--- src/rtl/ising_pkg.sv ---
// Shared types and helpers for the Ising step scheduler.
package ising_pkg;

    typedef enum logic [2:0] {
        IDLE    = 3'd0,
        INIT    = 3'd1,
        COMPUTE = 3'd2,
        UPDATE  = 3'd3,
        FINISH  = 3'd4
    } state_t;

    localparam int DEFAULT_N          = 16;
    localparam int DEFAULT_DATA_WIDTH = 32;
    localparam int DEFAULT_FRAC_BITS  = 16;

    // Operands arrive sign-extended to 64 bits; the result is clamped to a signed 'width'-bit range.
    function automatic logic signed [63:0] sat_add(
        input logic signed [63:0] a,
        input logic signed [63:0] b,
        input int unsigned        width
    );
        logic signed [63:0] sum;
        logic signed [63:0] max_v;
        logic signed [63:0] min_v;
        sum   = a + b;
        max_v = (64'sd1 <<< (width - 1)) - 64'sd1;
        min_v = -(64'sd1 <<< (width - 1));
        if (sum > max_v) begin
            return max_v;
        end else if (sum < min_v) begin
            return min_v;
        end else begin
            return sum;
        end
    endfunction

endpackage

--- src/rtl/ising_pair_counter.sv ---
// Row-major (i,j) coupling-pair walker with first/last/wrap flags.
// ISING_SKIP_DIAG_EN removes the j==i pairs from every row.
module ising_pair_counter
    import ising_pkg::*;
#(
    parameter int N     = DEFAULT_N,
    parameter int IDX_W = $clog2(N)
) (
    input  logic             clk,
    input  logic             rst,
    input  logic             clear,
    input  logic             advance,
    output logic [IDX_W-1:0] pair_i,
    output logic [IDX_W-1:0] pair_j,
    output logic             first,
    output logic             last,
    output logic             last_pair
);

    localparam logic [IDX_W-1:0] MAX_IDX = IDX_W'(N - 1);
`ifdef ISING_SKIP_DIAG_EN
    localparam logic [IDX_W-1:0] ROW0_FIRST = IDX_W'(1);
`else
    localparam logic [IDX_W-1:0] ROW0_FIRST = '0;
`endif

    logic [IDX_W-1:0] next_i;
    logic [IDX_W-1:0] next_j;
    logic [IDX_W-1:0] row_first;
    logic [IDX_W-1:0] row_last;

    always_comb begin
        next_i = pair_i;
        if (last) begin
            next_i = last_pair ? '0 : pair_i + 1'b1;
        end
    end

    // Bounds of the row being entered; only the diagonal rows at the ends shift them.
`ifdef ISING_SKIP_DIAG_EN
    assign row_first = (next_i == '0) ? IDX_W'(1) : '0;
    assign row_last  = (next_i == MAX_IDX) ? IDX_W'(N - 2) : MAX_IDX;
`else
    assign row_first = '0;
    assign row_last  = MAX_IDX;
`endif

    always_comb begin
        next_j = pair_j + 1'b1;
        if (last) begin
            next_j = row_first;
        end
`ifdef ISING_SKIP_DIAG_EN
        else if (pair_j + 1'b1 == pair_i) begin
            next_j = pair_j + IDX_W'(2);
        end
`endif
    end

    always_ff @(posedge clk) begin
        if (rst) begin
            pair_i    <= '0;
            pair_j    <= '0;
            first     <= 1'b0;
            last      <= 1'b0;
            last_pair <= 1'b0;
        end else if (clear) begin
            pair_i    <= '0;
            pair_j    <= ROW0_FIRST;
            first     <= 1'b1;
            last      <= (ROW0_FIRST == MAX_IDX);
            last_pair <= 1'b0;
        end else if (advance) begin
            pair_i    <= next_i;
            pair_j    <= next_j;
            first     <= (next_j == row_first);
            last      <= (next_j == row_last);
            last_pair <= (next_j == row_last) && (next_i == MAX_IDX);
        end
    end

endmodule

--- src/rtl/ising_step_scheduler.sv ---
// Sequencing controller for the oscillator Ising solver: INIT/COMPUTE/UPDATE loop plus time integration.
// Optional macro ISING_SKIP_DIAG_EN drops the diagonal coupling pairs (handled in ising_pair_counter).
module ising_step_scheduler
    import ising_pkg::*;
#(
    parameter int N          = DEFAULT_N,
    parameter int DATA_WIDTH = DEFAULT_DATA_WIDTH,
    parameter int FRAC_BITS  = DEFAULT_FRAC_BITS,
    parameter int IDX_W      = $clog2(N)
) (
    input  logic                  clk,
    input  logic                  rst,
    input  logic                  start,
    input  logic [DATA_WIDTH-1:0] stop_time,
    input  logic [DATA_WIDTH-1:0] delta_t,
    output logic                  init_valid,
    input  logic                  init_ready,
    output logic [IDX_W-1:0]      init_idx,
    output logic                  mac_valid,
    input  logic                  mac_ready,
    output logic [IDX_W-1:0]      mac_i,
    output logic [IDX_W-1:0]      mac_j,
    output logic                  mac_first,
    output logic                  mac_last,
    output logic                  upd_valid,
    input  logic                  upd_ready,
    output logic [IDX_W-1:0]      upd_idx,
    output logic                  busy,
    output logic                  done,
    output logic                  cfg_err,
    output logic [DATA_WIDTH-1:0] sim_time,
    output logic [15:0]           step_count
);

    if (N < 2 || N > 64 || (N & (N - 1)) != 0) begin : g_bad_n
        $error("ising_step_scheduler: N must be a power of two in 2..64");
    end
    if (FRAC_BITS >= DATA_WIDTH) begin : g_bad_frac
        $error("ising_step_scheduler: FRAC_BITS must be below DATA_WIDTH");
    end

    localparam logic [IDX_W-1:0] MAX_IDX = IDX_W'(N - 1);

    state_t                  state;
    logic signed [DATA_WIDTH-1:0] stop_q;
    logic signed [DATA_WIDTH-1:0] delta_q;
    logic signed [DATA_WIDTH-1:0] time_q;
    logic signed [DATA_WIDTH-1:0] new_time;
    logic [15:0]             steps_q;
    logic [IDX_W-1:0]        init_q;
    logic [IDX_W-1:0]        upd_q;
    logic                    init_v;
    logic                    mac_v;
    logic                    upd_v;
    logic                    busy_q;
    logic                    done_q;
    logic                    err_q;
    logic                    start_accept;
    logic                    mac_accept;
    logic                    pair_last;

    assign start_accept = (state == IDLE) && start;
    assign mac_accept   = (state == COMPUTE) && mac_v && mac_ready;
    assign new_time     = DATA_WIDTH'(sat_add(64'(time_q), 64'(delta_q), DATA_WIDTH));

    ising_pair_counter #(
        .N     (N),
        .IDX_W (IDX_W)
    ) u_pairs (
        .clk       (clk),
        .rst       (rst),
        .clear     (start_accept),
        .advance   (mac_accept),
        .pair_i    (mac_i),
        .pair_j    (mac_j),
        .first     (mac_first),
        .last      (mac_last),
        .last_pair (pair_last)
    );

    // Each state raises the next channel's valid on the same edge that retires the last beat, so no bubbles.
    always_ff @(posedge clk) begin
        if (rst) begin
            state   <= IDLE;
            stop_q  <= '0;
            delta_q <= '0;
            time_q  <= '0;
            steps_q <= '0;
            init_q  <= '0;
            upd_q   <= '0;
            init_v  <= 1'b0;
            mac_v   <= 1'b0;
            upd_v   <= 1'b0;
            busy_q  <= 1'b0;
            done_q  <= 1'b0;
            err_q   <= 1'b0;
        end else begin
            done_q <= 1'b0;
            case (state)
                IDLE: begin
                    if (start) begin
                        stop_q  <= stop_time;
                        delta_q <= delta_t;
                        time_q  <= '0;
                        steps_q <= '0;
                        err_q   <= 1'b0;
                        init_q  <= '0;
                        upd_q   <= '0;
                        init_v  <= 1'b1;
                        busy_q  <= 1'b1;
                        state   <= INIT;
                    end
                end
                INIT: begin
                    if (init_v && init_ready) begin
                        if (init_q == MAX_IDX) begin
                            init_v <= 1'b0;
                            init_q <= '0;
                            if (stop_q[DATA_WIDTH-1] || stop_q == '0) begin
                                done_q <= 1'b1;
                                state  <= FINISH;
                            end else if (delta_q[DATA_WIDTH-1] || delta_q == '0) begin
                                err_q  <= 1'b1;
                                done_q <= 1'b1;
                                state  <= FINISH;
                            end else begin
                                mac_v <= 1'b1;
                                state <= COMPUTE;
                            end
                        end else begin
                            init_q <= init_q + 1'b1;
                        end
                    end
                end
                COMPUTE: begin
                    if (mac_accept && pair_last) begin
                        mac_v <= 1'b0;
                        upd_v <= 1'b1;
                        upd_q <= '0;
                        state <= UPDATE;
                    end
                end
                UPDATE: begin
                    if (upd_v && upd_ready) begin
                        if (upd_q == MAX_IDX) begin
                            upd_v  <= 1'b0;
                            upd_q  <= '0;
                            time_q <= new_time;
                            if (steps_q != 16'hFFFF) begin
                                steps_q <= steps_q + 16'd1;
                            end
                            if (new_time >= stop_q) begin
                                done_q <= 1'b1;
                                state  <= FINISH;
                            end else begin
                                mac_v <= 1'b1;
                                state <= COMPUTE;
                            end
                        end else begin
                            upd_q <= upd_q + 1'b1;
                        end
                    end
                end
                FINISH: begin
                    busy_q <= 1'b0;
                    state  <= IDLE;
                end
                default: state <= IDLE;
            endcase
        end
    end

    assign init_valid = init_v;
    assign init_idx   = init_q;
    assign mac_valid  = mac_v;
    assign upd_valid  = upd_v;
    assign upd_idx    = upd_q;
    assign busy       = busy_q;
    assign done       = done_q;
    assign cfg_err    = err_q;
    assign sim_time   = time_q;
    assign step_count = steps_q;

endmodule

--- config.mk ---
export PLATFORM = ihp-sg13g2
export DESIGN_NAME = ising_step_scheduler
export DESIGN_NICKNAME = d
export VERILOG_FILES = /design/src/rtl/ising_pkg.sv /design/src/rtl/ising_pair_counter.sv /design/src/rtl/ising_step_scheduler.sv
export SDC_FILE = /design/constraint.sdc
export NUM_CORES = 1
export LEC_CHECK = 0
export BUFFER_PORTS_ARGS = -buffer_cell sg13g2_buf_2
export CORE_MARGIN = 25
export CORE_UTILIZATION = 30
export CTS_CLUSTER_DIAMETER = 80
export DETAILED_ROUTE_END_ITERATION = 16
export PLACE_DENSITY = 0.46
export RECOVER_POWER = 25
export SLEW_MARGIN = 25
export SYNTH_ARGS = -nofsm -noshare
export SYNTH_HDL_FRONTEND = slang
export SYNTH_HIERARCHICAL = 1
export SYNTH_SLANG_ARGS = --single-unit
export TNS_END_PERCENT = 100
--- constraint.sdc ---
create_clock -name clk -period 4.9 [get_ports clk]
set_input_delay 0.735 -clock clk [delete_from_list [all_inputs] [get_ports clk]]
set_output_delay 0.735 -clock clk [all_outputs]
set_load 0.005 [all_outputs]
==> results.tsv, run 1 <==
stage	metric	value	unit
timing	relative slew slack	0.784	
placed_design	HPWL after detailed placement	41300	um
timing	max-slew violations	0	
timing	f_max	271	MHz
drt	via count	10454	
yosys	cell area after synthesis	0.0191	mm2
placed_design	port bufs	141	
setup_path	critical path class	flip-flop to flip-flop	
drt	DRT iter0 DRCs	486	
die	die width	302	um
yosys	Netlist cell types	41	
cts	CTS tree	done	
yosys	Synth Flop Type	dfrbpq_1	
timing	RSZ-0062 raised after global routing	false	
die	# IOs	142	
timing	max-fanout violation count	1	
grt	vias in the first global route	10909	
pwr	VDD IR-drop max	3540	uV
drt	Total Wirelength	50900	um
timing	worst hold slack	0.297	ns
setup_path	worst-path cell chain	xnor2_1 -> or3_1 -> o21ai_1 -> a221oi_1 -> and4_1 -> o21ai_1 -> nand2_2 -> buf_1 -> buf_1 -> o21ai_1 -> a221oi_1 -> o21ai_1 -> a21o_1 -> a221oi_1 -> o21ai_1 -> a21oi_1 -> nand2b_1	
job	Max-Cap Viols	0	
die	die area	0.0915	mm2
finish	Area Growth Syn to Fin	15.8	%
outcome	outcome	complete, but fails checks	
cts	Clock Latency Late Sink	0.39	ns
setup_path	CP Data Required Time	5.16	ns
yosys	top post-synthesis cells by area	dfrbpq_1 36%, a21oi_1 9.1%, nand2_1 8.1%, o21ai_1 5.1%, nor2_1 4.3%	
cts	CTS resizes	0	
drt	drt first pass iters	5	
yosys	Yosys top cell area share	0.359	
timing	period utilization	0.752	
outcome	failing checks	max-fanout violations	
cts	Worst-path clk slew	0.03	ns
pwr	power density over the cells	178	mW/mm2
timing	# setup viols final	0	
yosys	number of synthesized register bits	140	
cts	CTS sink cnt	140	
setup_path	max incr delay on CP	0.49	ns
die	Taps Inserted	0	
finish	proportion of layout cells with a drive suffix above 1	0.0942	
timing	post-route setup TNS	0	ns
yosys	Yosys top cell by area	dfrbpq_1	
cts	hold_buf cts	0	
pwr	LEAKAGE	2600	nW
hold_path	Hold Crit Class	flip-flop to flip-flop	
finish	ant diodes	0	
yosys	syn avg cell area	13.2	um2
grt	total gr overflow	0	
finish	Nets	1791	
cts	# H-tree levels	5	
drt	DRC viols	0	
setup_path	Crit path top cell by count	o21ai_1	
cts	# Post-CTS Setup Buffers	0	
grt	initial antenna violation count	0	
finish	most frequent cells in the layout	213 x nand2_1, 192 x a21oi_1, 140 x dfrbpq_1, 140 x tiehi, 126 x buf_1	
setup_path	Critical Path Start Type	flip-flop	
timing	crit path time final	3.69	ns
die	Die Y	302	um
setup_path	crit path max fanout	8	
drt	post-route ant nets	0	
finish	Layout fillers	4285	
grt	GRT Util Overall	0.0721	
drt	wire per inst	29.4	um
setup_path	Critical Path AT	3.95	ns
setup_path	Worst path slowest cell	a221oi_1	
yosys	synth warn	4	
die	CORE AREA	0.0629	mm2
setup_path	Crit. End Element	flip-flop	
cts	root buffer cell	buf_8	
timing	measured slew at the worst slew-check pin	0.542	ns
placed_design	DP Area	0.0207	mm2
grt	first-pass GRT wire length	76200	um
cts	Clock Path Buffers	3	
finish	final instance area	0.0222	mm2
die	Initial Utilization	0.304	
grt	largest net degree at the start of global routing	17	
drt	Vias/cell	6.04	
die	site row count	66	
timing	endpoints failing hold	0	
timing	Max Clock Skew	0.0154	ns
finish	commonest non-fill, non-tap cell in the layout	nand2_1	
pwr	total power	3.94	mW
yosys	Mapped Cells	1454	
cts	Num CTS Buffers	49	
placed_design	Final Wtd Congestion	0.501	
yosys	sequential cell area fraction in the yosys report	0.359	
-- registers in the layout, indices dropped and copies added, names as in the netlist --
register           count
u_pairs/last_pair      1
mac_valid              1
cfg_err                1
state                  3
busy                   1
sim_time              32
init_valid             1
delta_q               32
upd_idx                4
done                   1
u_pairs/pair_j         4
u_pairs/first          1
u_pairs/pair_i         4
upd_valid              1
stop_q                32
step_count            16
init_idx               4
u_pairs/last           1
-- cell usage after synthesis, types with 30 or more instances --
cell type  instances
a21oi_1          192
a221oi_1          32
and2_1            42
buf_1             98
dfrbpq_1         140
inv_1             56
nand2_1          213
nand3_1           70
nor2_1           112
nor3_1            44
o21ai_1          107
xnor2_1           43
xor2_1            30
-- through the flow --
| step | cells | worst slack (ns) | utilization |
|---|---|---|---|
| 6_report | 1731 | 1.21 | 0.352 |
| 3_3_place_gp | 1670 | 1.37 | 0.329 |
| 2_1_floorplan | 1592 | 2.43 | - |
| 4_1_cts | 1731 | 1.25 | 0.354 |
| 3_5_place_dp | 1670 | 1.29 | 0.329 |
| 5_1_grt | 1731 | 0.865 | 0.352 |
-- power breakdown --
group | switching (mW) | internal (mW) | total [mW]
sequential | 0.104 | 1.69 | 1.79
combinational | 0.456 | 0.263 | 0.719
clock | 0.447 | 0.976 | 1.43
total | 1.01 | 2.93 | 3.94
-- critical path: cells and delay by family, from the launching register on --
kind | cells | cell delay [ns]
AOI/OAI and AO/OA | 10 | 1.92
DFF | 1 | 0.25
xor gates and xnor gates | 1 | 0.25
and+or+nand+nor | 4 | 0.73
buffers and inverters | 2 | 0.42
-- worst paths after layout --
check                   start         to  slack [ns]  cells after the start
setup / recovery  delta_q[19]  mac_valid        1.21                     17
hold / removal        cfg_err    cfg_err        0.30                      2
setup reg to reg  delta_q[19]  mac_valid        1.21                     17
hold reg to reg       cfg_err    cfg_err        0.30                      2
-- per-layer routing --
layer,global-route usage,vias up,part of all wire,routed length (um)
Metal1,-,5497,-,-
Metal2,0.163,4782,0.49,25100
Metal5,0,-,0,0
Metal3,0.127,175,0.48,24600
Metal4,0.00198,0,0.024,1240
-- layout make-up --
cell class / instances / area, um2 / share of cell area
clock buffers: 49 / 1500 / 0.0679
clock inverters: 12 / 65.3 / 0.00295
tie cells: 140 / 1020 / 0.0459
flip-flops and latches: 140 / 6860 / 0.310
inverters: 57 / 312 / 0.0141
repair buffers: 221 / 1780 / 0.0802
multi-input cells: 1112 / 10600 / 0.479
-- cell families (layout without fill, tap and decap cells) --
family	count (synthesis)	after routing	share of synthesized area
buffers and inverters	200	339	0.0852
xor gates and xnor gates	73	73	0.0554
and+or+nand+nor	655	655	0.299
other	2	140	0.000759
AOI/OAI and AO/OA	378	378	0.195
DFF	140	140	0.359
muxes	6	6	0.00579
(Power assumes the default switching activity.)
==> inputs of run 2 (changes only) <==
clock period = 3.6 ns   (was 4.9 ns; I/O delays follow)
==> run 2 against run 1 <==
  * Critical path type unchanged
  * Final area rose by 0.58%
  * Utilization grew 0.20 points
  * Clock skew decreased by 0.0048 ns
  * Largest cell class unchanged
  * Sequential cell count unchanged
  * Non-clock buffer count rose by 15
  * The run still ends with max-fanout violations unresolved
==> results.tsv, run 2 (synthesis results as in run 1) <==
stage	metric	value	unit
outcome	outcome	complete, but fails checks	
outcome	failing checks	max-fanout violations	
die	Taps Inserted	0	
timing	max-slew violations	0	
cts	Clock Latency Late Sink	0.38	ns
grt	GRT Util Overall	0.0726	
placed_design	HPWL after detailed placement	41900	um
timing	measured slew at the worst slew-check pin	0.430	ns
finish	commonest non-fill, non-tap cell in the layout	nand2_1	
drt	Total Wirelength	51400	um
grt	vias in the first global route	10975	
cts	root buffer cell	buf_8	
timing	endpoints failing hold	0	
placed_design	port bufs	141	
hold_path	Hold Crit Class	flip-flop to flip-flop	
setup_path	Critical Path Start Type	flip-flop	
grt	total gr overflow	0	
timing	crit path time final	3.19	ns
pwr	VDD IR-drop max	5500	uV
timing	period utilization	0.885	
finish	Layout fillers	4270	
finish	Cell Count, Final, Fillers Out	1746	
timing	# setup viols final	0	
finish	Multi-input gate area	0.0106	mm2
setup_path	critical path class	flip-flop to flip-flop	
die	Initial Utilization	0.304	
die	Die Y	302	um
finish	most frequent cells in the layout	213 x nand2_1, 192 x a21oi_1, 140 x dfrbpq_1, 140 x tiehi, 138 x buf_1	
die	site row count	66	
drt	wire per inst	29.5	um
setup_path	max incr delay on CP	0.28	ns
placed_design	Final Wtd Congestion	0.499	
timing	RSZ-0062 raised after global routing	false	
die	die width	302	um
drt	DRT iter0 DRCs	558	
timing	Max Clock Skew	0.0106	ns
cts	# Post-CTS Setup Buffers	0	
drt	DRC viols	0	
grt	initial antenna violation count	0	
finish	Sequential Area	0.00686	mm2
setup_path	CP Data Required Time	3.85	ns
timing	post-route setup TNS	0	ns
grt	first-pass GRT wire length	77100	um
setup_path	Crit. End Element	flip-flop	
drt	via count	10523	
finish	Area Growth Syn to Fin	16.5	%
finish	proportion of layout cells with a drive suffix above 1	0.0951	
setup_path	worst-path cell chain	xnor2_1 -> or4_1 -> nand3b_1 -> a21oi_1 -> a21oi_1 -> o21ai_1 -> nand2_2 -> buf_2 -> buf_1 -> nor4_1 -> o21ai_1 -> nand4_1 -> a21o_1 -> a221oi_1 -> o21ai_1 -> a21oi_1 -> nor3_1	
setup_path	crit path max fanout	8	
pwr	power density over the cells	241	mW/mm2
drt	post-route ant nets	0	
setup_path	Critical Path AT	3.43	ns
die	# IOs	142	
die	die area	0.0915	mm2
cts	Num CTS Buffers	49	
die	CORE AREA	0.0629	mm2
cts	CTS tree	done	
placed_design	Placed Instances	1684	
job	Max-Cap Viols	0	
cts	Clock Path Buffers	3	
timing	f_max	314	MHz
finish	ant diodes	0	
cts	CTS resizes	0	
timing	relative slew slack	0.828	
drt	Vias/cell	6.03	
pwr	LEAKAGE	2600	nW
finish	Nets	1806	
cts	# H-tree levels	5	
grt	largest net degree at the start of global routing	17	
drt	drt first pass iters	4	
timing	max-fanout violation count	1	
cts	Worst-path clk slew	0.03	ns
setup_path	Worst path slowest cell	o21ai_1	
cts	CTS sink cnt	140	
cts	hold_buf cts	0	
## run 2: changes by cell type in the layout (fill, tap and decap cells not counted)
| cell | before | now |
|---|---|---|
| buf_2 | 95 | 97 |
| buf_1 | 126 | 138 |
| buf_8 | 33 | 34 |
## run 2: power by group
part	total [mW]	internal, mW	switching (mW)
combinational	0.982	0.361	0.622
clock	1.94	1.33	0.608
sequential	2.45	2.30	0.145
## run 2: metal layers
metal,track usage,wire (um)
Metal2,0.167,26200
Metal3,0.126,24400
Metal4,0.000783,827
Metal5,0,18
## run 2: path summary, 6_finish.rpt
check	start	endpoint	slack [ns]	cells after the start
hold reg to reg	step_count[13]	step_count[13]	0.30	2
setup / recovery	sim_time[10]	state[2]	0.41	17
setup reg to reg	sim_time[10]	state[2]	0.41	17
hold / removal	step_count[13]	step_count[13]	0.30	2
## run 2: cell type report
type | instances | area share
clock inverter | 12 | 0.00293
tie | 140 | 0.0456
sequential | 140 | 0.308
timing repair buffer | 236 | 0.0855
inverter | 57 | 0.0140
clock buffer | 49 | 0.0675
multi-input combinational | 1112 | 0.477
## run 2: stage by stage
stage / setup WS (ns) / util / total power, mW / hold slack, ns / cell area, um2
3_5_place_dp: 0.291 / 0.330 / 3.45 / 0.295 / 20800
6_report: 0.414 / 0.354 / 5.37 / 0.302 / 22300
4_1_cts: 0.266 / 0.355 / 5.41 / 0.288 / 22300
3_3_place_gp: 0.337 / 0.330 / 3.45 / 0.292 / 20800
2_1_floorplan: 1.13 / - / 3.14 / 0.269 / 20100
5_1_grt: 0.0497 / 0.354 / 5.64 / 0.282 / 22300
## run 2: critical path: cells and delay by family (launching register included)
family | cells | cell delay [ns]
compound gates | 8 | 1.31
xor+xnor | 1 | 0.23
buf+inv | 2 | 0.27
flops | 1 | 0.24
simple gates | 6 | 1.01
==> inputs of run 3 (changes only) <==
==> constraint.sdc (replaced) <==
create_clock -name clk -period 3.6 [get_ports clk]
set_input_delay 0.72 -clock clk [delete_from_list [all_inputs] [get_ports clk]]
set_output_delay 0.72 -clock clk [all_outputs]
set_load 0.005 [all_outputs]
==> run 3 against run 2 <==
  * The flow still finishes with violations (max-fanout violations)
  * Count of clock-buffer cells in the layout stayed put
  * Routed wire length is 0.73% lower
  * Via count is 1.3% lower
  * Cell count is 0.17% lower
  * Combinational power hardly changed
  * Critical path depth is 1 higher
  * Clock power hardly changed
  * Total power is 0.41% lower
  * Sequential share of layout area hardly changed
  * Largest power group unchanged
==> results.tsv, run 3 (synthesis results as in run 1) <==
stage	metric	value	unit
finish	final instance area	0.0222	mm2
setup_path	Critical Path Start Type	flip-flop	
die	# IOs	142	
finish	commonest non-fill, non-tap cell in the layout	nand2_1	
outcome	failing checks	max-fanout violations	
grt	total gr overflow	0	
drt	Total Wirelength	51100	um
die	die area	0.0915	mm2
finish	proportion of layout cells with a drive suffix above 1	0.0929	
drt	DRC viols	0	
setup_path	CP Data Required Time	3.84	ns
hold_path	Hold Path Depth	2	
pwr	Seq pwr share	0.458	
setup_path	critical path class	flip-flop to flip-flop	
timing	measured slew at the worst slew-check pin	0.447	ns
drt	Top Layer Used	Metal5	
cts	# Post-CTS Setup Buffers	0	
setup_path	Critical Path AT	3.49	ns
setup_path	reg-to-reg endpoint	state[2]	
drt	DRT iter0 DRCs	487	
die	die width	302	um
hold_path	hold path startpoint	init_idx[3]	
finish	most frequent cells in the layout	213 x nand2_1, 192 x a21oi_1, 140 x dfrbpq_1, 140 x tiehi, 140 x buf_1	
placed_design	Final Wtd Congestion	0.499	
timing	endpoints failing hold	0	
placed_design	HPWL after detailed placement	42000	um
drt	Vias/cell	5.96	
pwr	Comb power frac	0.183	
finish	Layout fillers	4287	
outcome	outcome	complete, but fails checks	
finish	Area Growth Syn to Fin	16.3	%
grt	largest net degree at the start of global routing	17	
grt	initial antenna violation count	0	
cts	# H-tree levels	5	
grt	first-pass GRT wire length	76800	um
finish	ant diodes	0	
placed_design	pre-CTS WS	0.398	ns
drt	Metal3 routed WL	24500	um
finish	Multi-input gate area	0.0106	mm2
placed_design	port bufs	141	
setup_path	depth of the most critical reg-to-reg path	18	
cts	CTS sink cnt	140	
finish	Nets	1803	
timing	crit path time final	3.24	ns
cts	Worst-path clk slew	0.02	ns
job	Max-Cap Viols	0	
grt	vias in the first global route	10871	
drt	via count	10390	
die	Taps Inserted	0	
drt	wire per inst	29.3	um
setup_path	worst reg2reg path startpoint	delta_q[0]	
setup_path	Crit. End Element	flip-flop	
hold_path	Hold Path End	init_idx[3]	
cts	root buffer cell	buf_8	
cts	Clock Path Buffers	3	
die	Die Y	302	um
cts	hold_buf cts	0	
timing	RSZ-0062 raised after global routing	false	
timing	post-route setup TNS	0	ns
die	CORE AREA	0.0629	mm2
pwr	LEAKAGE	2600	nW
drt	drt first pass iters	5	
setup_path	crit path max fanout	8	
timing	f_max	308	MHz
pwr	Net Switching	1.35	mW
finish	Sequential Area	0.00686	mm2
pwr	switching part of the total	0.253	
pwr	VDD IR-drop max	3290	uV
grt	GRT Util Overall	0.0724	
timing	period utilization	0.901	
die	site row count	66	
cts	Clock Latency Late Sink	0.38	ns
placed_design	Placed Instances	1682	
die	Initial Utilization	0.304	
drt	Metal2 wire length	25500	um
drt	post-route ant nets	0	
pwr	clock power share	0.359	
finish	Cell Count, Final, Fillers Out	1743	
timing	final worst slack	0.357	ns
pwr	internal power	3.99	mW
cts	Num CTS Buffers	49	
timing	Max Clock Skew	0.0100	ns
timing	# setup viols final	0	
timing	max-slew violations	0	
pwr	power density over the cells	240	mW/mm2
cts	CTS tree	done	
placed_design	DP Area	0.0208	mm2
setup_path	R2R Setup Slk	0.36	ns
timing	max-fanout violation count	1	
timing	relative slew slack	0.822	
hold_path	Hold Crit Class	flip-flop to flip-flop	
drt	routed wl Metal4	1010	um
-- run 3: metal layers --
layer / GRT usage / up-vias
Metal5: 0 / -
Metal3: 0.127 / 153
Metal1: - / 5528
Metal2: 0.165 / 4707
Metal4: 0.00166 / 2
-- run 3: per-stage QoR --
step                hold WS, ns  power, mW  utilization
detailed placement        0.292       3.45        0.330
finish                    0.298       5.34        0.354
global placement          0.298       3.45        0.330
CTS                       0.299       5.39        0.355
floorplan                 0.269       3.14            -
global route              0.315       5.62        0.354
-- run 3: worst max path at each step --
stage / startpoint / endpoint / slack [ns] / depth (start not counted)
after floorplan: sim_time[25] / done / 1.13 / 20
final: delta_q[0] / state[2] / 0.36 / 18
after detailed placement: delta_q[0] / state[2] / 0.40 / 18
after global routing: delta_q[0] / state[2] / 0.03 / 15
after CTS: delta_q[0] / state[2] / 0.38 / 18
after global placement: delta_q[0] / state[2] / 0.44 / 16
-- run 3: timing repair --
item	CTS	global route
gates resized for setup	0	1
endpoints found under the hold margin	0	0
endpoints found under the setup margin	0	1
-- run 3: power groups by stage --
stage               Combinational (mW)  Clock, mW  Sequential [mW]
floorplan                        0.792          0             2.35
finish                           0.981       1.92             2.45
detailed placement               0.983          0             2.47
global route                      1.11       2.04             2.47
CTS                              0.990       1.95             2.45
global placement                 0.984          0             2.47
-- run 3: critical path: stages (launching register included) --
cell      delay, ns
dfrbpq_1       0.24
a22oi_1        0.12
o21ai_1        0.31
a21oi_1        0.21
o21ai_1        0.19
a21o_1         0.23
buf_1          0.16
nand4_1        0.19
a21oi_2        0.19
buf_1          0.21
buf_1          0.13
nor2_1         0.06
a21o_1         0.13
nand4_1        0.05
a21o_1         0.10
a221oi_1       0.11
o21ai_1        0.25
a21oi_1        0.12
nor3_1         0.09
-- run 3: layout make-up --
cell class | count | share of cell area
Clock inverter | 12 | 0.00294
Sequential cell | 140 | 0.308
Tie cell | 140 | 0.0457
Timing Repair Buffer | 233 | 0.0836
Clock buffer | 49 | 0.0676
Multi-Input combinational cell | 1112 | 0.478
Inverter | 57 | 0.0140
